This design was run with a modified .lib file in place of the original IHP SG13G2 PDK's. Gate delays, capacitances and power were changed (see the excerpt below), so these are not the results of the original IHP SG13G2. The PDK's .lef, .gds and wire RC files are unchanged.

<file path="config.mk">
export PLATFORM = ihp-sg13g2
export DESIGN_NAME = multicycle_ctrl
export DESIGN_NICKNAME = d
export VERILOG_FILES = /design/src/rtl/multicycle_ctrl.sv
export SDC_FILE = /design/constraint.sdc
export NUM_CORES = 1
export LEC_CHECK = 0
export BUFFER_PORTS_ARGS = -buffer_cell sg13g2_buf_4
export CORE_MARGIN = 20
export CORE_UTILIZATION = 40
export DETAILED_ROUTE_END_ITERATION = 7
export LIB_FILES = /design/modified/sg13g2_stdcell_typ_1p20V_25C.lib
export PLACE_DENSITY_LB_ADDON = 0.2
export SKIP_CTS_REPAIR_TIMING = 1
export SYNTH_ARGS = -nofsm -noshare
export SYNTH_HDL_FRONTEND = slang
export SYNTH_SLANG_ARGS = --single-unit
</file>
<file path="constraint.sdc">
create_clock -name clk -period 1.17 [get_ports clk]
set_input_delay 0.117 -clock clk [delete_from_list [all_inputs] [get_ports clk]]
set_output_delay 0.117 -clock clk [all_outputs]
set_load 0.1 [all_outputs]
</file>
<file path="src/rtl/multicycle_ctrl.sv">
// Multi-cycle FETCH/DECODE/EXEC/MEM/WB sequencer for the MIPS-subset datapath.
// Optional macro ILLEGAL_TRAP_EN: illegal instructions halt the core instead of retiring as NOPs.
module multicycle_ctrl #(
  parameter int CNT_W    = 32,
  parameter int ALU_OP_W = 3
) (
  input  logic                clk,
  input  logic                rst,
  input  logic [5:0]          opcode,
  input  logic [5:0]          funct,
  input  logic                Zero,
  input  logic                MemReady,
  output logic                PCWr,
  output logic                IRWr,
  output logic                RegWrite,
  output logic                MemWrite,
  output logic                RegDst,
  output logic                ALUSrc,
  output logic                MemtoReg,
  output logic [ALU_OP_W-1:0] ALUOp,
  output logic [1:0]          NPCOp,
  output logic [2:0]          state,
  output logic [CNT_W-1:0]    retired,
  output logic                illegal
);

  typedef enum logic [2:0] {
    S_FETCH = 3'd0, S_DECODE = 3'd1, S_EXEC = 3'd2,
    S_MEM   = 3'd3, S_WB     = 3'd4, S_HALT = 3'd5
  } state_t;

  // RTYPE is split per funct so later states never need the live funct field.
  typedef enum logic [3:0] {
    C_ILL, C_ADD, C_SUB, C_AND, C_OR, C_SLT,
    C_ADDI, C_ORI, C_LW, C_SW, C_BEQ, C_J
  } cls_t;

  state_t               r_state, w_next;
  cls_t                 r_cls, w_cls;
  logic [CNT_W-1:0]     r_retired;
  logic                 r_illegal;
  logic                 w_pcwr, w_irwr, w_regwrite, w_memwrite;
  logic                 w_regdst, w_alusrc, w_memtoreg;
  logic [ALU_OP_W-1:0]  w_aluop;
  logic [1:0]           w_npcop;

  function automatic logic [ALU_OP_W-1:0] alu_of(input cls_t c);
    case (c)
      C_SUB, C_BEQ: alu_of = ALU_OP_W'(3'b001);
      C_AND:        alu_of = ALU_OP_W'(3'b010);
      C_OR, C_ORI:  alu_of = ALU_OP_W'(3'b011);
      C_SLT:        alu_of = ALU_OP_W'(3'b100);
      default:      alu_of = ALU_OP_W'(3'b000);
    endcase
  endfunction

  always_comb begin
    w_cls = C_ILL;
    case (opcode)
      6'b000000: begin
        case (funct)
          6'b100000: w_cls = C_ADD;
          6'b100010: w_cls = C_SUB;
          6'b100100: w_cls = C_AND;
          6'b100101: w_cls = C_OR;
          6'b101010: w_cls = C_SLT;
          default:   w_cls = C_ILL;
        endcase
      end
      6'b001000: w_cls = C_ADDI;
      6'b001101: w_cls = C_ORI;
      6'b100011: w_cls = C_LW;
      6'b101011: w_cls = C_SW;
      6'b000100: w_cls = C_BEQ;
      6'b000010: w_cls = C_J;
      default:   w_cls = C_ILL;
    endcase
  end

  always_comb begin
    w_next     = r_state;
    w_pcwr     = 1'b0;
    w_irwr     = 1'b0;
    w_regwrite = 1'b0;
    w_memwrite = 1'b0;
    w_regdst   = 1'b0;
    w_alusrc   = 1'b0;
    w_memtoreg = 1'b0;
    w_aluop    = '0;
    w_npcop    = 2'b00;
    case (r_state)
      S_FETCH: begin
        w_irwr = MemReady;
        if (MemReady) w_next = S_DECODE;
      end
      S_DECODE: begin
        if (w_cls == C_J) begin
          w_pcwr  = 1'b1;
          w_npcop = 2'b10;
          w_next  = S_FETCH;
        end else if (w_cls == C_ILL) begin
`ifdef ILLEGAL_TRAP_EN
          w_next = S_HALT;
`else
          w_pcwr = 1'b1;
          w_next = S_FETCH;
`endif
        end else begin
          w_next = S_EXEC;
        end
      end
      S_EXEC: begin
        w_aluop = alu_of(r_cls);
        case (r_cls)
          C_BEQ: begin
            w_pcwr  = 1'b1;
            w_npcop = Zero ? 2'b01 : 2'b00;
            w_next  = S_FETCH;
          end
          C_LW, C_SW: begin
            w_alusrc = 1'b1;
            w_next   = S_MEM;
          end
          C_ADDI, C_ORI: begin
            w_alusrc = 1'b1;
            w_next   = S_WB;
          end
          C_ADD, C_SUB, C_AND, C_OR, C_SLT: w_next = S_WB;
          default: w_next = S_FETCH;
        endcase
      end
      S_MEM: begin
        w_alusrc = 1'b1;
        if (r_cls == C_SW) begin
          w_memwrite = 1'b1;
          if (MemReady) begin
            w_pcwr = 1'b1;
            w_next = S_FETCH;
          end
        end else if (MemReady) begin
          w_next = S_WB;
        end
      end
      S_WB: begin
        w_regwrite = 1'b1;
        w_pcwr     = 1'b1;
        w_next     = S_FETCH;
        w_aluop    = alu_of(r_cls);
        w_alusrc   = (r_cls == C_ADDI) || (r_cls == C_ORI) || (r_cls == C_LW);
        w_regdst   = (r_cls inside {C_ADD, C_SUB, C_AND, C_OR, C_SLT});
        w_memtoreg = (r_cls == C_LW);
      end
      S_HALT:  w_next = S_HALT;
      default: w_next = S_FETCH;
    endcase
  end

  always_ff @(posedge clk or negedge rst) begin
    if (!rst) begin
      r_state   <= S_FETCH;
      r_cls     <= C_ILL;
      r_retired <= '0;
      r_illegal <= 1'b0;
    end else begin
      r_state <= w_next;
      if (r_state == S_DECODE) r_cls <= w_cls;
      if (w_pcwr) r_retired <= r_retired + 1'b1;
      if (r_state == S_DECODE && w_cls == C_ILL) r_illegal <= 1'b1;
    end
  end

  // Enables are gated by reset so nothing can write while rst is held low.
  assign PCWr     = w_pcwr     & rst;
  assign IRWr     = w_irwr     & rst;
  assign RegWrite = w_regwrite & rst;
  assign MemWrite = w_memwrite & rst;
  assign RegDst   = w_regdst;
  assign ALUSrc   = w_alusrc;
  assign MemtoReg = w_memtoreg;
  assign ALUOp    = w_aluop;
  assign NPCOp    = w_npcop;
  assign state    = r_state;
  assign retired  = r_retired;
  assign illegal  = r_illegal;

endmodule

</file>
<file path="ihp-sg13g2_excerpts/config.mk">
# Some lines of ihp-sg13g2/config.mk
# A value set with ?= is a default, which the design's own settings replace.
export DONT_USE_CELLS += \
sg13g2_lgcp_1 \
sg13g2_sighold \
sg13g2_slgcp_1 \
sg13g2_dfrbp_2
export MIN_ROUTING_LAYER    ?= Metal2
export MAX_ROUTING_LAYER    ?= Metal5
</file>
<file path="ihp-sg13g2_excerpts/tech.lef">
# Some lines of ihp-sg13g2/lef/sg13g2_tech.lef
LAYER Metal2
  TYPE ROUTING ;
  DIRECTION VERTICAL ;
  PITCH 0.48 ;
  WIDTH 0.20 ;
END Metal2
LAYER Metal3
  TYPE ROUTING ;
  DIRECTION HORIZONTAL ;
  PITCH 0.42 ;
  WIDTH 0.20 ;
END Metal3
LAYER Metal4
  TYPE ROUTING ;
  DIRECTION VERTICAL ;
  PITCH 0.48 ;
  WIDTH 0.20 ;
END Metal4
LAYER Metal5
  TYPE ROUTING ;
  DIRECTION HORIZONTAL ;
  PITCH 0.42 ;
  WIDTH 0.20 ;
END Metal5
# Some lines of ihp-sg13g2/lef/sg13g2_stdcell.lef
SITE CoreSite
  CLASS CORE ;
  SIZE 0.48 BY 3.78 ;
END CoreSite
</file>
<file path="ihp-sg13g2_excerpts/setRC.tcl">
# Some lines of ihp-sg13g2/setRC.tcl
# kohm/um and pF/um, for estimates until the routed wires are extracted.
set_layer_rc -layer Metal2 -resistance 2.53519E-03 -capacitance 1.69121E-04
set_layer_rc -layer Metal3 -resistance 1.54329E-03 -capacitance 1.82832E-04
set_layer_rc -layer Metal4 -resistance 6.31424E-04 -capacitance 1.66454E-04
set_layer_rc -layer Metal5 -resistance 6.84051E-04 -capacitance 8.57431E-05
set_wire_rc -signal -resistance 2.07259E-03 -capacitance 1.73072E-04
set_wire_rc -clock -resistance 2.48603E-03 -capacitance 1.44812E-04
</file>
<file path="ihp-sg13g2_excerpts/modified/cells.lib">
/* Modified .lib (not the original IHP SG13G2 values) */
/* Excerpt of the modified library that the flow read. Cells: for some kinds of gate, the type with
   the most total area after synthesis (run 1). It also covers part of the worst setup path after
   layout (run 1). Delay tables are given for some arcs of that path, cut to the rows and columns
   near its slews and loads. Where several tables fit an arc's edges, the slowest sets its delay;
   tables that set no delay on this path are left out. The other tables are samples, cut to their
   first index points. Everything else is left out. */
/* /design/modified/sg13g2_stdcell_typ_1p20V_25C.lib (modified) */
library (sg13g2_stdcell_typ_1p20V_25C) {
  delay_model : table_lookup;
  capacitive_load_unit (1,pf);
  leakage_power_unit : "1pW";
  time_unit : "1ns";
  voltage_unit : "1V";
  input_threshold_pct_fall : 50;
  input_threshold_pct_rise : 50;
  nom_voltage : 1.2;
  output_threshold_pct_fall : 50;
  output_threshold_pct_rise : 50;
  slew_lower_threshold_pct_fall : 20;
  slew_lower_threshold_pct_rise : 20;
  slew_upper_threshold_pct_fall : 80;
  slew_upper_threshold_pct_rise : 80;
  power_lut_template (POWER_7x7ds1) {
    variable_1 : input_transition_time;
    variable_2 : total_output_net_capacitance;
  }
  lu_table_template (TIMING_DELAY_7x7ds1) {
    variable_1 : input_net_transition;
    variable_2 : total_output_net_capacitance;
  }
  power_lut_template (passive_POWER_7x1ds1) {
    variable_1 : input_transition_time;
  }
  cell (sg13g2_a21oi_1) {
    area : 9.072;
    cell_leakage_power : 70.9757;
    pin (Y) {
      direction : "output";
      function : "!((A1*A2)+B1)";
      max_capacitance : 0.3;
      timing () {
        related_pin : "B1";
        timing_sense : negative_unate;
        timing_type : combinational;
        when : "(A1 * !A2)";
        cell_rise (TIMING_DELAY_7x7ds1) {
          index_1 ("0.0186, 0.0966, 0.174");
          index_2 ("0.001, 0.0234, 0.039");
          values ( \
            "0.0283212, 0.113844, 0.171814", \
            "0.0457435, 0.136396, 0.194525", \
            "0.0563602, 0.157903, 0.216637" \
          );
        }
      }
      internal_power () {
        related_pin : "B1";
        rise_power (POWER_7x7ds1) {
          index_1 ("0.0186, 0.0966, 0.174");
          index_2 ("0.001, 0.0234, 0.039");
          values ( \
            "0.00268983, 0.00322651, 0.003177", \
            "0.00261853, 0.00292801, 0.00298562", \
            "0.00280324, 0.0028362, 0.00290756" \
          );
        }
      }
    }
    pin (A1) {
      direction : "input";
      capacitance : 0.0030742;
      rise_capacitance : 0.00304564;
      fall_capacitance : 0.00310276;
    }
    pin (A2) {
      direction : "input";
      capacitance : 0.00311048;
      rise_capacitance : 0.00315774;
      fall_capacitance : 0.00306322;
    }
    pin (B1) {
      direction : "input";
      capacitance : 0.00293586;
      rise_capacitance : 0.00300778;
      fall_capacitance : 0.00286395;
    }
  }
  cell (sg13g2_and2_1) {
    area : 9.072;
    cell_leakage_power : 83.9421;
    pin (X) {
      direction : "output";
      function : "(A*B)";
      max_capacitance : 0.3;
    }
    pin (A) {
      direction : "input";
      capacitance : 0.0020849;
      rise_capacitance : 0.00208638;
      fall_capacitance : 0.00208341;
    }
    pin (B) {
      direction : "input";
      capacitance : 0.00207962;
      rise_capacitance : 0.00212339;
      fall_capacitance : 0.00203585;
    }
  }
  cell (sg13g2_and3_1) {
    area : 12.7008;
    pin (X) {
      direction : "output";
      function : "(A*B*C)";
      max_capacitance : 0.3;
      timing () {
        related_pin : "C";
        timing_sense : positive_unate;
        timing_type : combinational;
        cell_rise (TIMING_DELAY_7x7ds1) {
          index_1 ("0.0186, 0.0966, 0.174");
          index_2 ("0.001, 0.0234, 0.039");
          values ( \
            "0.0947287, 0.164058, 0.204636", \
            "0.12144, 0.19137, 0.231857", \
            "0.140557, 0.211828, 0.252547" \
          );
        }
      }
    }
    pin (A) {
      direction : "input";
      capacitance : 0.00207929;
      rise_capacitance : 0.00207345;
      fall_capacitance : 0.00208512;
    }
    pin (B) {
      direction : "input";
      capacitance : 0.00206182;
      rise_capacitance : 0.00209635;
      fall_capacitance : 0.00202728;
    }
    pin (C) {
      direction : "input";
      capacitance : 0.00206843;
      rise_capacitance : 0.00211282;
      fall_capacitance : 0.00202405;
    }
  }
  cell (sg13g2_and4_1) {
    area : 14.5152;
    pin (X) {
      direction : "output";
      function : "(A*B*C*D)";
      max_capacitance : 0.3;
      timing () {
        related_pin : "D";
        timing_sense : positive_unate;
        timing_type : combinational;
        cell_rise (TIMING_DELAY_7x7ds1) {
          index_1 ("0.0186, 0.0966, 0.174");
          index_2 ("0.001, 0.0234");
          values ( \
            "0.128495, 0.204714", \
            "0.154209, 0.23078", \
            "0.173095, 0.250628" \
          );
        }
      }
    }
    pin (A) {
      direction : "input";
      capacitance : 0.00194321;
      rise_capacitance : 0.00193225;
      fall_capacitance : 0.00195417;
    }
    pin (B) {
      direction : "input";
      capacitance : 0.00204655;
      rise_capacitance : 0.00207481;
      fall_capacitance : 0.00201827;
    }
    pin (C) {
      direction : "input";
      capacitance : 0.00204278;
      rise_capacitance : 0.00207868;
      fall_capacitance : 0.00200688;
    }
    pin (D) {
      direction : "input";
      capacitance : 0.0020493;
      rise_capacitance : 0.00209294;
      fall_capacitance : 0.00200565;
    }
  }
  cell (sg13g2_and4_2) {
    area : 16.3296;
    pin (X) {
      direction : "output";
      function : "(A*B*C*D)";
      max_capacitance : 0.6;
      timing () {
        related_pin : "D";
        timing_sense : positive_unate;
        timing_type : combinational;
        cell_rise (TIMING_DELAY_7x7ds1) {
          index_1 ("0.0186, 0.0966");
          index_2 ("0.001, 0.0468");
          values ( \
            "0.154551, 0.245586", \
            "0.180872, 0.27225" \
          );
        }
      }
    }
    pin (A) {
      direction : "input";
      capacitance : 0.00194641;
      rise_capacitance : 0.00193926;
      fall_capacitance : 0.00195357;
    }
    pin (B) {
      direction : "input";
      capacitance : 0.00204392;
      rise_capacitance : 0.00207601;
      fall_capacitance : 0.00201183;
    }
    pin (C) {
      direction : "input";
      capacitance : 0.00204212;
      rise_capacitance : 0.00208181;
      fall_capacitance : 0.00200243;
    }
    pin (D) {
      direction : "input";
      capacitance : 0.00204762;
      rise_capacitance : 0.00209503;
      fall_capacitance : 0.00200022;
    }
  }
  cell (sg13g2_buf_2) {
    area : 9.072;
    cell_leakage_power : 132.528;
    pin (X) {
      direction : "output";
      function : "A";
      max_capacitance : 0.6;
      timing () {
        related_pin : "A";
        timing_sense : positive_unate;
        timing_type : combinational;
        cell_rise (TIMING_DELAY_7x7ds1) {
          index_1 ("0.0186, 0.0966, 0.174");
          index_2 ("0.001, 0.0468");
          values ( \
            "0.0386871, 0.0870794", \
            "0.0645208, 0.113659", \
            "0.0812358, 0.131396" \
          );
        }
      }
    }
    pin (A) {
      direction : "input";
      capacitance : 0.00185967;
      rise_capacitance : 0.00189073;
      fall_capacitance : 0.00182862;
    }
  }
  cell (sg13g2_dfrbpq_1) {
    area : 48.9888;
    cell_leakage_power : 398.202;
    pin (Q) {
      direction : "output";
      function : "IQ";
      max_capacitance : 0.3;
    }
    pin (CLK) {
      direction : "input";
      capacitance : 0.0025758;
      rise_capacitance : 0.0027615;
      fall_capacitance : 0.00235916;
      internal_power () {
        rise_power (passive_POWER_7x1ds1) {
          index_1 ("0.0186, 0.0966");
          values ( \
            "0.0129248, 0.0124728" \
          );
        }
      }
    }
    pin (D) {
      direction : "input";
      capacitance : 0.00132025;
      rise_capacitance : 0.00131086;
      fall_capacitance : 0.00132964;
    }
    pin (RESET_B) {
      direction : "input";
      capacitance : 0.00473059;
      rise_capacitance : 0.00473983;
      fall_capacitance : 0.00472289;
    }
    ff (IQ,IQN) {
      clear : "RESET_B'";
      clocked_on : "CLK";
      next_state : "D";
    }
  }
  cell (sg13g2_dfrbpq_2) {
    area : 50.8032;
    pin (Q) {
      direction : "output";
      function : "IQ";
      max_capacitance : 0.6;
      timing () {
        related_pin : "CLK";
        timing_sense : non_unate;
        timing_type : rising_edge;
        cell_rise (TIMING_DELAY_7x7ds1) {
          index_1 ("0.0186, 0.0966, 0.174");
          index_2 ("0.001, 0.0468");
          values ( \
            "0.123934, 0.177041", \
            "0.151721, 0.204821", \
            "0.170729, 0.223817" \
          );
        }
      }
    }
    pin (CLK) {
      direction : "input";
      capacitance : 0.00258453;
      rise_capacitance : 0.00277054;
      fall_capacitance : 0.00236751;
    }
    pin (D) {
      direction : "input";
      capacitance : 0.00132365;
      rise_capacitance : 0.0013144;
      fall_capacitance : 0.00133291;
    }
    pin (RESET_B) {
      direction : "input";
      capacitance : 0.00477157;
      rise_capacitance : 0.0047812;
      fall_capacitance : 0.00476354;
    }
    ff (IQ,IQN) {
      clear : "RESET_B'";
      clocked_on : "CLK";
      next_state : "D";
    }
  }
  cell (sg13g2_inv_1) {
    area : 5.4432;
    cell_leakage_power : 78.754;
    pin (Y) {
      direction : "output";
      function : "!(A)";
      max_capacitance : 0.3;
      timing () {
        related_pin : "A";
        timing_sense : negative_unate;
        timing_type : combinational;
        cell_rise (TIMING_DELAY_7x7ds1) {
          index_1 ("0.0186, 0.0966");
          index_2 ("0.001, 0.0234, 0.039");
          values ( \
            "0.0201534, 0.083199, 0.125574", \
            "0.0390367, 0.124831, 0.168895" \
          );
        }
      }
    }
    pin (A) {
      direction : "input";
      capacitance : 0.00252336;
      rise_capacitance : 0.0025689;
      fall_capacitance : 0.00247782;
    }
  }
  cell (sg13g2_mux2_1) {
    area : 18.144;
    cell_leakage_power : 266.046;
    pin (X) {
      direction : "output";
      function : "(!S*A0)+(S*A1)";
      max_capacitance : 0.3;
      timing () {
        related_pin : "A0";
        timing_sense : positive_unate;
        timing_type : combinational;
        cell_rise (TIMING_DELAY_7x7ds1) {
          index_1 ("0.0186, 0.0966, 0.174");
          index_2 ("0.001, 0.0234, 0.039");
          values ( \
            "0.0521009, 0.0986729, 0.127947", \
            "0.0755211, 0.122313, 0.15165", \
            "0.0914583, 0.138839, 0.16827" \
          );
        }
      }
    }
    pin (A0) {
      direction : "input";
      capacitance : 0.002002;
      rise_capacitance : 0.00203257;
      fall_capacitance : 0.00197142;
    }
    pin (A1) {
      direction : "input";
      capacitance : 0.00207692;
      rise_capacitance : 0.00210737;
      fall_capacitance : 0.00204647;
    }
    pin (S) {
      direction : "input";
      capacitance : 0.00363622;
      rise_capacitance : 0.00366954;
      fall_capacitance : 0.0036029;
    }
  }
  cell (sg13g2_nand4_1) {
    area : 10.8864;
    cell_leakage_power : 89.7404;
    pin (Y) {
      direction : "output";
      function : "!(A*B*C*D)";
      max_capacitance : 0.3;
      timing () {
        related_pin : "B";
        timing_sense : negative_unate;
        timing_type : combinational;
        cell_fall (TIMING_DELAY_7x7ds1) {
          index_1 ("0.0966, 0.174");
          index_2 ("0.001, 0.0234");
          values ( \
            "0.104873, 0.303723", \
            "0.124779, 0.336523" \
          );
        }
      }
    }
    pin (A) {
      direction : "input";
      capacitance : 0.0022394;
      rise_capacitance : 0.00226393;
      fall_capacitance : 0.00221487;
    }
    pin (B) {
      direction : "input";
      capacitance : 0.00234807;
      rise_capacitance : 0.00242344;
      fall_capacitance : 0.00227268;
    }
    pin (C) {
      direction : "input";
      capacitance : 0.00236267;
      rise_capacitance : 0.00244797;
      fall_capacitance : 0.00227738;
    }
    pin (D) {
      direction : "input";
      capacitance : 0.00233949;
      rise_capacitance : 0.00243459;
      fall_capacitance : 0.00224439;
    }
  }
  cell (sg13g2_nor2_1) {
    area : 7.2576;
    cell_leakage_power : 66.3388;
    pin (Y) {
      direction : "output";
      function : "!(A+B)";
      max_capacitance : 0.3;
      timing () {
        related_pin : "A";
        timing_sense : negative_unate;
        timing_type : combinational;
        cell_rise (TIMING_DELAY_7x7ds1) {
          index_1 ("0.0186, 0.0966");
          index_2 ("0.001, 0.0234");
          values ( \
            "0.0436258, 0.179834", \
            "0.068235, 0.212202" \
          );
        }
      }
    }
    pin (A) {
      direction : "input";
      capacitance : 0.0022501;
      rise_capacitance : 0.00222901;
      fall_capacitance : 0.00227119;
    }
    pin (B) {
      direction : "input";
      capacitance : 0.0021601;
      rise_capacitance : 0.00221465;
      fall_capacitance : 0.00210555;
    }
  }
  cell (sg13g2_o21ai_1) {
    area : 9.072;
    cell_leakage_power : 84.8488;
    pin (Y) {
      direction : "output";
      function : "!((A1+A2)*B1)";
      max_capacitance : 0.3;
      timing () {
        related_pin : "A1";
        timing_sense : negative_unate;
        timing_type : combinational;
        cell_rise (TIMING_DELAY_7x7ds1) {
          index_1 ("0.0186, 0.0966, 0.174");
          index_2 ("0.001, 0.0234, 0.039");
          values ( \
            "0.0521364, 0.174429, 0.258168", \
            "0.0743717, 0.199705, 0.283664", \
            "0.0888295, 0.221337, 0.305603" \
          );
        }
      }
    }
    pin (A1) {
      direction : "input";
      capacitance : 0.00269724;
      rise_capacitance : 0.00277134;
      fall_capacitance : 0.00262314;
    }
    pin (A2) {
      direction : "input";
      capacitance : 0.00267248;
      rise_capacitance : 0.00282203;
      fall_capacitance : 0.00252293;
    }
    pin (B1) {
      direction : "input";
      capacitance : 0.0025677;
      rise_capacitance : 0.0026397;
      fall_capacitance : 0.00249571;
    }
  }
  cell (sg13g2_or3_1) {
    area : 12.7008;
    cell_leakage_power : 80.4692;
    pin (X) {
      direction : "output";
      function : "(A+B+C)";
      max_capacitance : 0.3;
      timing () {
        related_pin : "A";
        timing_sense : positive_unate;
        timing_type : combinational;
        cell_rise (TIMING_DELAY_7x7ds1) {
          index_1 ("0.0186, 0.0966");
          index_2 ("0.001, 0.0234");
          values ( \
            "0.0664931, 0.136163", \
            "0.108605, 0.178681" \
          );
        }
      }
    }
    pin (A) {
      direction : "input";
      capacitance : 0.00264611;
      rise_capacitance : 0.00265691;
      fall_capacitance : 0.00263533;
    }
    pin (B) {
      direction : "input";
      capacitance : 0.00257818;
      rise_capacitance : 0.00261567;
      fall_capacitance : 0.0025407;
    }
    pin (C) {
      direction : "input";
      capacitance : 0.00245114;
      rise_capacitance : 0.00254938;
      fall_capacitance : 0.00235292;
    }
  }
  cell (sg13g2_xor2_1) {
    area : 14.5152;
    cell_leakage_power : 146.005;
    pin (X) {
      direction : "output";
      function : "(A^B)";
      max_capacitance : 0.3;
      timing () {
        related_pin : "B";
        timing_sense : positive_unate;
        timing_type : combinational;
        when : "!A";
        cell_rise (TIMING_DELAY_7x7ds1) {
          index_1 ("0.0186, 0.0966");
          index_2 ("0.001, 0.0234, 0.039");
          values ( \
            "0.0733616, 0.19928, 0.286373", \
            "0.104052, 0.232099, 0.31993" \
          );
        }
      }
      internal_power () {
        related_pin : "B";
        rise_power (POWER_7x7ds1) {
          index_1 ("0.0186, 0.0966");
          index_2 ("0.001, 0.0234");
          values ( \
            "0.00727312, 0.00684456", \
            "0.00655986, 0.00650303" \
          );
        }
      }
    }
    pin (A) {
      direction : "input";
      capacitance : 0.00402169;
      rise_capacitance : 0.00406955;
      fall_capacitance : 0.00397382;
    }
    pin (B) {
      direction : "input";
      capacitance : 0.00359493;
      rise_capacitance : 0.00365174;
      fall_capacitance : 0.00353812;
    }
  }
}
</file>
(results with the modified .lib)
Cells and area after synthesis (run 1), for the excerpt's cell types
instances and area
  cell type                      number  area (µm²)
  dfrbpq_1                       40      1959.6
  xor2_1                         30      435.5
  a21oi_1                        41      372.0
  nand4_1                        16      174.2
  nor2_1                         14      101.6
  and2_1                         11      99.8
  buf_2                          10      90.7
  o21ai_1                        9       81.6
  inv_1                          13      70.8
  and3_1                         5       63.5
  and4_1                         4       58.1
  mux2_1                         3       54.4
  and4_2                         1       16.3
  or3_1                          1       12.7
  types not in the excerpt (17)  97      947.0
  total                          295     4537.7

Cell delays on the worst setup path of the routed design (run 1)
Loads are pin plus wire capacitance. Wire resistance can move a delay away from a plain table lookup.

start of the path
  path type = reg-to-reg
  launch clock arrival = 0.1369 ns

arcs
  cell type  timing arc  edges       wire delay to the input (ns)  slew at the input (ns)  fanout  load (pF)  arc delay (ns)
  dfrbpq_2   CLK->Q      rise->rise  0.0000                        0.0270                  3       0.0137     0.1417
  and4_2     D->X        rise->rise  0.0001                        0.0305                  5       0.0161     0.1886
  and4_1     D->X        rise->rise  0.0001                        0.0601                  3       0.0148     0.1893
  and3_1     C->X        rise->rise  0.0003                        0.0765                  7       0.0261     0.1912
  nand4_1    B->Y        rise->fall  0.0003                        0.1077                  1       0.0036     0.1314
  a21oi_1    B1->Y       fall->rise  0.0000                        0.0923                  1       0.0066     0.0672
  xor2_1     B->X        rise->rise  0.0001                        0.0564                  1       0.0038     0.1044

end of the path
  data arrival time = 1.1515 ns
  data required time = 1.2154 ns
  path slack = 0.0639 ns

(results with the modified .lib)
==> impl_metrics.json, run 1 <==
{
  "p_per_area_nw_per_um2": 1120,
  "layout_min_cycle_time_ps": 1110,
  "antenna_found_initial": 0,
  "finClkSkew_ps": 4.21,
  "cp_top_family": "simple AND/OR/NAND/NOR gates",
  "wl_per_cell_um": 24.5,
  "synth.distinct_cells": 31,
  "report.final.setup_viol": 0,
  "synthesis.area_um2": 4540,
  "vias": 2331,
  "critical_path.startpoint": "retired[11]",
  "finalHoldViolCount": 0,
  "ant_nets": 0,
  "nWellTaps": 0,
  "synth.top_cells.by_area": "dfrbpq_1 (43%), xor2_1 (9.6%), a21oi_1 (8.2%)",
  "nets": 405,
  "grt_pass1_vias": 2371,
  "worstReg2RegStart": "retired[11]",
  "critPathMaxFanout": 7,
  "cts_sinks": 40,
  "r2r_cells": 6,
  "hold_class": "primary input to async pin",
  "rsz0062_at_grt": "yes",
  "core.rowCount": 27,
  "cts_tree": "built",
  "total_leakage_power_nw": 281,
  "htreeDepth": 3,
  "grt_usage_pct": 6.30,
  "viasPerCell": 5.93,
  "ys_warn_count": 1,
  "busiest_layer": "Metal2",
  "ys.flop_type": "dfrbpq_1",
  "tns_ps": 0,
  "arrival_ps": 1150,
  "required_ps": 1220,
  "fin_crit_sh_pct": 94.5,
  "tightest_slew_ps": 332,
  "cts_buffer_depth": 2,
  "slowest_stage": "and4_2",
  "fin_util_pct": 54.1,
  "groute.layer.metal4.usage_pct": 0,
  "synth-seq-area-share_pct": 43.2,
  "root_buffer": "buf_4",
  "drt-pass1-iter-count": 5,
  "finalWorstSetupSlack_ps": 63.9,
  "critical_path_class": "register to register",
  "drv_cap": 0,
  "crit_buf_inv": 0,
  "io_buffers": 63,
  "fill_cells": 641,
  "start_util_pct": 41.9,
  "yosysMostFrequentCell": "a21oi_1",
  "path_depth": 6,
  "grt_util_metal3_pct": 9.63,
  "io_pins": 64,
  "r2r_setup_slack_ps": 60,
  "routabilityCongestion": 0.518,
  "globalRoutemetal2Util_pct": 16.4,
  "drc": 0,
  "cpPeakStageDelay_ps": 190,
  "design.core.area_um2": 10800,
  "synth_top_area_share_pct": 43.2,
  "status": "finished, final reports clean",
  "die_x_um": 147,
  "area_delta_synth_final_pct": 29.0,
  "drt_iter0_drc": 178,
  "cp_cell_sequence": "and4_2, and4_1, and3_1, nand4_1, a21oi_1, xor2_1",
  "ys_top_cells_by_count": "a21oi_1 (41), dfrbpq_1 (40), xor2_1 (30)",
  "antenna_cells": 0,
  "relSlewSlack_pct": 86.8,
  "post-place-ws_ps": 43.7,
  "die-area_um2": 21500,
  "path_clk_slew_ps": 30,
  "fmax_mhz": 904,
  "ir_worst_vdd_mv": 10.6,
  "final_max_slew_viol_count": 0,
  "worst_setup_path_start_kind": "register",
  "grt_start_max_net_pins": 9,
  "yosysTopAreaCell": "dfrbpq_1",
  "hpwl_um": 7640,
  "drive_gt1_share_pct": 30.0,
  "syn_avg_cell_area_um2": 15.4,
  "syn_nets": 311,
  "postSynthCellCount": 295,
  "grt_pass1_wl_um": 15400,
  "r2r_end": "retired[21]",
  "routed_wl_um": 9610,
  "drv_fanout": 0,
  "synth.ff_latch_count": 40,
  "die_h_um": 147,
  "clock_latency_ps": 140,
  "cts_made_buffers": 9,
  "grt-ovfl-total": 0,
  "endpoint_kind": "register"
}
[sequential cells by signal (all words and copies together) (netlist names)]
signal	count
illegal	1
retired	32
r_cls	4
state	3
[how the worst max path moves through the flow]
stage                   to  slack (ps)
2_1_floorplan       ALUSrc        -600
3_3_place_gp   retired[29]          40
3_5_place_dp   retired[21]          40
4_1_cts               PCWr         -60
5_1_grt               PCWr          -9
6_report       retired[21]          60
[layout make-up]
cell class / count / area [µm²] / area share (%)
Timing Repair Buffer: 103 / 1220 / 20.8
Inverter: 13 / 70.8 / 1.21
Sequential cell: 40 / 2000 / 34.1
Clock buffer: 15 / 174 / 2.98
Multi-Input combinational cell: 222 / 2400 / 40.9
[logic make-up (layout without fill, tap and decap cells)]
| group | count (synthesis) | after routing | share of synthesized area, % |
|---|---|---|---|
| AO/OA/AOI/OAI | 62 | 62 | 13.2 |
| XOR/XNOR | 36 | 36 | 11.5 |
| buffers and inverters | 33 | 131 | 5.52 |
| flip-flops | 40 | 40 | 43.2 |
| multiplexers | 3 | 3 | 1.20 |
| AND/OR/NAND/NOR | 121 | 121 | 25.4 |
[per-stage QoR]
step,hold WS [ps],total power [W],cell area [µm²],cells
floorplan,189,0.00522,4630,295
global placement,208,0.00594,5630,375
detailed placement,209,0.00597,5630,375
CTS,107,0.00654,5800,390
global route,99.9,0.00682,5850,393
finish,119,0.00653,5850,393
[metal layers]
layer | up-vias | routed length (µm)
Metal1 | 1249 | -
Metal2 | 1042 | 5260
Metal3 | 40 | 4160
Metal4 | 0 | 186
Metal5 | - | 0
[where the power goes]
group | total [W] | internal, W | switching (W)
registers | 0.00306 | 0.00279 | 0.000269
logic | 0.00292 | 0.000861 | 0.00206
clock network | 0.000550 | 0.000266 | 0.000284
total | 0.00653 | 0.00392 | 0.00261
[layout by cell type (no fill, tap or decap), drive strengths merged, types with 9 or more instances in the layout]
| cell | n |
|---|---|
| xor2 | 30 |
| nor2b | 12 |
| buf | 118 |
| a21oi | 41 |
| nand3 | 17 |
| nand4 | 16 |
| inv | 13 |
| and2 | 11 |
| dfrbpq | 40 |
| nand2 | 18 |
| nor2 | 14 |
| o21ai | 9 |
(Power assumes the default switching activity.)
==> inputs of run 2 (changes only) <==
--- a/config.mk
+++ b/config.mk
@@ -5,7 +5,7 @@
 export SDC_FILE = /design/constraint.sdc
 export NUM_CORES = 1
 export LEC_CHECK = 0
-export BUFFER_PORTS_ARGS = -buffer_cell sg13g2_buf_4
+export BUFFER_PORTS_ARGS = -buffer_cell sg13g2_buf_1
 export CORE_MARGIN = 20
 export CORE_UTILIZATION = 40
 export DETAILED_ROUTE_END_ITERATION = 7
==> constraint.sdc (replaced) <==
create_clock -name clk -period 1 [get_ports clk]
set_input_delay 0.1 -clock clk [delete_from_list [all_inputs] [get_ports clk]]
set_output_delay 0.1 -clock clk [all_outputs]
set_load 0.1 [all_outputs]
(results with the modified .lib)
==> impl_metrics.json, run 2 (synthesis gave the netlist of run 1 again) <==
{
  "status": "finished, violations left",
  "violations": "setup timing",
  "start_util_pct": 41.9,
  "finalWorstSetupSlack_ps": -30.8,
  "cts_tree": "built",
  "grt_usage_pct": 6.49,
  "report.final.setup_viol": 1,
  "routabilityCongestion": 0.518,
  "finClkSkew_ps": 4.01,
  "arrival_ps": 930,
  "cts_sinks": 40,
  "hpwl_um": 8060,
  "post-place-ws_ps": -76.6,
  "vias": 2537,
  "die_h_um": 147,
  "slowest_stage": "dfrbpq_2",
  "p_int_w": 0.00456,
  "sequentialPowerShare_pct": 44.8,
  "rsz0062_at_grt": "yes",
  "largest_reg_flops": 32,
  "worst_setup_path_start_kind": "register",
  "pwr-share-clk_pct": 8.5,
  "finalPower_w": 0.00774,
  "io_buffers": 63,
  "crit_buf_inv": 1,
  "fmax_mhz": 970,
  "drt_iter0_drc": 125,
  "instances_no_fill": 449,
  "antenna_cells": 0,
  "routed_wl_um": 10400,
  "switching_share_pct": 41.0,
  "dp.cells": 420,
  "wl_metal2_um": 5620,
  "whs_path_depth": 3,
  "required_ps": 900,
  "finalHoldViolCount": 0,
  "critical_path_class": "register to primary output",
  "area_delta_synth_final_pct": 34.1,
  "pwr-share-comb_pct": 46.7,
  "r2r_cells": 9,
  "grt-ovfl-total": 0,
  "final_cell_mix": "buf_1 (132), xor2_1 (30), a21oi_1 (29), dfrbpq_2 (26), buf_2 (24)",
  "final_max_slew_viol_count": 0,
  "root_buffer": "buf_4",
  "wl_per_cell_um": 23.1,
  "ant_nets": 0,
  "grt_start_max_net_pins": 9,
  "cp_top_family": "simple AND/OR/NAND/NOR gates",
  "tightest_slew_ps": 309,
  "path_depth": 7,
  "drc": 0,
  "viasPerCell": 5.65,
  "cpPeakStageDelay_ps": 170,
  "switchingPower_w": 0.00318,
  "layout_min_cycle_time_ps": 1030,
  "nWellTaps": 0,
  "drt-pass1-iter-count": 5,
  "die_x_um": 147,
  "grt_pass1_wl_um": 15900,
  "cts_made_buffers": 9,
  "endpoint_kind": "primary output",
  "cp_cell_sequence": "nor2b_2, and4_1, a21o_1, nor2_2, nand2_2, and2_2, buf_16",
  "hold_class": "primary input to register",
  "nets": 461,
  "fin_crit_sh_pct": 103,
  "antenna_found_initial": 0,
  "relSlewSlack_pct": 87.7,
  "wl_metal3_um": 4620,
  "design.core.area_um2": 10800,
  "dr_wl_metal4_um": 130,
  "p_per_area_nw_per_um2": 1270,
  "htreeDepth": 3,
  "clock_latency_ps": 140,
  "die-area_um2": 21500,
  "drv_fanout": 0,
  "core.rowCount": 27,
  "cts_buffer_depth": 2,
  "drv_cap": 0,
  "grt_pass1_vias": 2565,
  "layout_commonest_cell": "buf_1",
  "drive_gt1_share_pct": 24.7,
  "total_leakage_power_nw": 268,
  "path_clk_slew_ps": 30,
  "ir_worst_vdd_mv": 18.4,
  "io_pins": 64,
  "critPathMaxFanout": 6
}
==> run 2: layer usage <==
metal | global-route usage [%] | share of wire [%]
Metal3 | 10.3 | 45
Metal2 | 16.4 | 54
Metal5 | 0 | 0
Metal4 | 0 | 1.3
==> run 2: per-stage QoR <==
| stage | utilization, % | TNS, ps | hold WS, ps | area, µm² |
|---|---|---|---|---|
| detailed placement | 51.2 | -767 | 200 | 5550 |
| CTS | 52.8 | -683 | 139 | 5720 |
| global route | 56.2 | -1130 | 151 | 6090 |
| global placement | 51.2 | -410 | 202 | 5540 |
| floorplan | - | -3270 | 172 | 4690 |
| finish | 56.2 | -30.8 | 149 | 6090 |
==> run 2: area by class of cell <==
| class | instances | area, µm² |
|---|---|---|
| fillers | 631 | 4740 |
| clock buffers | 15 | 174 |
| repair buffers | 159 | 1330 |
| flip-flops and latches | 40 | 2010 |
| multi-input cells | 222 | 2500 |
| inverters | 13 | 70.8 |
==> run 2: path summary, 6_finish.rpt <==
| path | slack (ps) | endpoint | start |
|---|---|---|---|
| max in group asynchronous | 510 | illegal | rst |
| setup / recovery | -30 | PCWr | state[1] |
| setup reg to reg | 10 | retired[1] | state[1] |
| hold / removal | 150 | state[1] | MemReady |
| hold reg to reg | 210 | retired[31] | retired[31] |
| min in group asynchronous | 250 | r_cls[2] | rst |
==> run 2: power by group through the flow <==
stage / Sequential (W) / Clock (W) / Combinational, W
finish: 0.00347 / 0.000659 / 0.00361
CTS: 0.00346 / 0.000684 / 0.00340
floorplan: 0.00502 / 0 / 0.00115
global placement: 0.00346 / 0 / 0.00336
global route: 0.00351 / 0.000750 / 0.00385
detailed placement: 0.00348 / 0 / 0.00339
==> run 2: worst reg2reg max path: stages (launching register included) <==
cell      delay, ps
dfrbpq_2        170
nor2b_2         130
and4_1          170
a21o_1           80
nor2_2           50
buf_2            60
buf_2            50
buf_8            50
a21oi_1          50
xor2_1          100
==> inputs of run 3 (changes only) <==
--- a/config.mk
+++ b/config.mk
@@ -9,6 +9,7 @@
 export CORE_MARGIN = 20
 export CORE_UTILIZATION = 40
 export DETAILED_ROUTE_END_ITERATION = 7
+export GPL_TIMING_DRIVEN = 0
 export LIB_FILES = /design/modified/sg13g2_stdcell_typ_1p20V_25C.lib
 export PLACE_DENSITY_LB_ADDON = 0.2
 export SKIP_CTS_REPAIR_TIMING = 1
==> constraint.sdc (replaced) <==
create_clock -name clk -period 1 [get_ports clk]
set_input_delay 0.1 -clock clk [delete_from_list [all_inputs] [get_ports clk]]
set_output_delay 0.1 -clock clk [all_outputs]
set_load 0.005 [all_outputs]
(results with the modified .lib)
==> impl_metrics.json, run 3 (synthesis gave the netlist of run 1 again) <==
{
  "routed_wl_um": 10400,
  "vias": 2477,
  "r2r_cells": 11,
  "finalHoldViolCount": 0,
  "critical_path.startpoint": "r_cls[1]",
  "layout_min_cycle_time_ps": 1080,
  "cts_tree": "built",
  "area_delta_synth_final_pct": 35.6,
  "grt_pass1_wl_um": 14500,
  "worstReg2RegStart": "r_cls[1]",
  "grt_pass1_vias": 2338,
  "wl_per_cell_um": 24.4,
  "viasPerCell": 5.80,
  "wl_metal2_um": 5750,
  "htreeDepth": 3,
  "layout_commonest_cell": "buf_1",
  "ir_worst_vdd_mv": 9.67,
  "tns_ps": -1450,
  "critPathMaxFanout": 8,
  "die_h_um": 147,
  "cts_buffer_depth": 2,
  "design.core.area_um2": 10800,
  "worst_setup_path_start_kind": "register",
  "seqCellArea_um2": 1990,
  "drv_fanout": 0,
  "drc": 0,
  "ant_nets": 0,
  "total_leakage_power_nw": 266,
  "io_pins": 64,
  "critical_path_class": "register to primary output",
  "drt-pass1-iter-count": 4,
  "worstHoldStart": "opcode[4]",
  "grt_usage_pct": 5.93,
  "finClkSkew_ps": 5.28,
  "r2r_setup_slack_ps": -70,
  "wl_metal3_um": 4460,
  "core.rowCount": 27,
  "endpoint_kind": "primary output",
  "relSlewSlack_pct": 91.5,
  "r2r_end": "retired[20]",
  "violations": "setup timing",
  "hpwl_um": 7560,
  "io_buffers": 60,
  "final_cell_mix": "buf_1 (114), xor2_1 (30), dfrbpq_1 (24), a21oi_2 (23), a21oi_1 (18)",
  "grt-ovfl-total": 0,
  "die-area_um2": 21500,
  "nets": 445,
  "fill_cells": 631,
  "arrival_ps": 980,
  "p_per_area_nw_per_um2": 1040,
  "fin_crit_sh_pct": 108,
  "routabilityCongestion": 0.520,
  "root_buffer": "buf_4",
  "required_ps": 900,
  "grt_start_max_net_pins": 9,
  "cts_sinks": 40,
  "cts_made_buffers": 9,
  "largest_reg_flops": 32,
  "path_clk_slew_ps": 30,
  "nWellTaps": 0,
  "start_util_pct": 41.9,
  "drive_gt1_share_pct": 21.8,
  "status": "finished, violations left",
  "hold_class": "primary input to register",
  "clock_latency_ps": 140,
  "dr_wl_metal4_um": 226,
  "drv_cap": 0,
  "antenna_found_initial": 0,
  "report.final.setup_viol": 30,
  "fin_util_pct": 56.8,
  "die_x_um": 147,
  "fmax_mhz": 923,
  "drt_iter0_drc": 136,
  "tightest_slew_ps": 214,
  "multi_input_area_um2": 2510,
  "critPathCapture": "PCWr",
  "finalWorstSetupSlack_ps": -83.9,
  "antenna_cells": 0,
  "final_max_slew_viol_count": 0,
  "rsz0062_at_grt": "yes"
}
run 3: cell count changes in the layout (fill, tap and decap cells not counted), moves of 3 or more:
cell / before / now
a21oi_2: 12 / 23
nor3_2: 3 / 0
and2_2: 4 / 0
nor2_1: 7 / 11
dfrbpq_1: 14 / 24
buf_2: 24 / 10
nor2_2: 7 / 3
buf_1: 132 / 114
a21oi_1: 29 / 18
dfrbpq_2: 26 / 16
and2_1: 7 / 11
buf_8: 4 / 12
nor3_1: 5 / 8
buf_16: 1 / 5
run 3: final cells by class:
type	instances	area share [%]
Multi-Input combinational cell	222	40.7
Clock buffer	9	2.12
Buffer	18	4.57
Inverter	13	1.15
Timing Repair Buffer	125	19.1
Sequential cell	40	32.3
run 3: worst min path at each step:
| stage | slack (ps) | cells after the start | endpoint |
|---|---|---|---|
| 2_1_floorplan | 170 | 0 | illegal |
| 3_3_place_gp | 210 | 1 | retired[31] |
| 3_5_place_dp | 200 | 1 | retired[31] |
| 4_1_cts | 150 | 3 | r_cls[3] |
| 5_1_grt | 170 | 2 | state[2] |
| 6_report | 150 | 3 | r_cls[3] |
run 3: through the flow:
step	total power, W	instance area [µm²]	hold slack, ps	instances	setup WS (ps)
detailed placement	0.00505	5110	203	374	-311
floorplan	0.00443	4540	172	295	3.01
finish	0.00642	6150	155	427	-83.9
CTS	0.00565	5240	150	383	-377
global placement	0.00497	4970	205	355	-152
global route	0.00676	6150	168	427	-149
run 3: power by group:
group          total (W)  switching, W  internal [W]
Clock           0.000591      0.000333      0.000258
Sequential       0.00349      0.000243       0.00325
Combinational    0.00234       0.00109       0.00125
Total            0.00642       0.00166       0.00476
run 3: worst max-delay path, cell delays in order, from the launching register on:
cell and delay (ps):
dfrbpq_1 120, buf_2 50, buf_2 70, nor2_2 90
and4_1 180, a21o_1 90, nor2_2 60, nand2_2 40
and2_1 90, buf_2 50
run 3: metal layers:
layer / GRT usage [%] / share of wire (%)
Metal5: 0 / 0
Metal4: 0 / 2.2
Metal3: 9.35 / 43
Metal2: 15.1 / 55
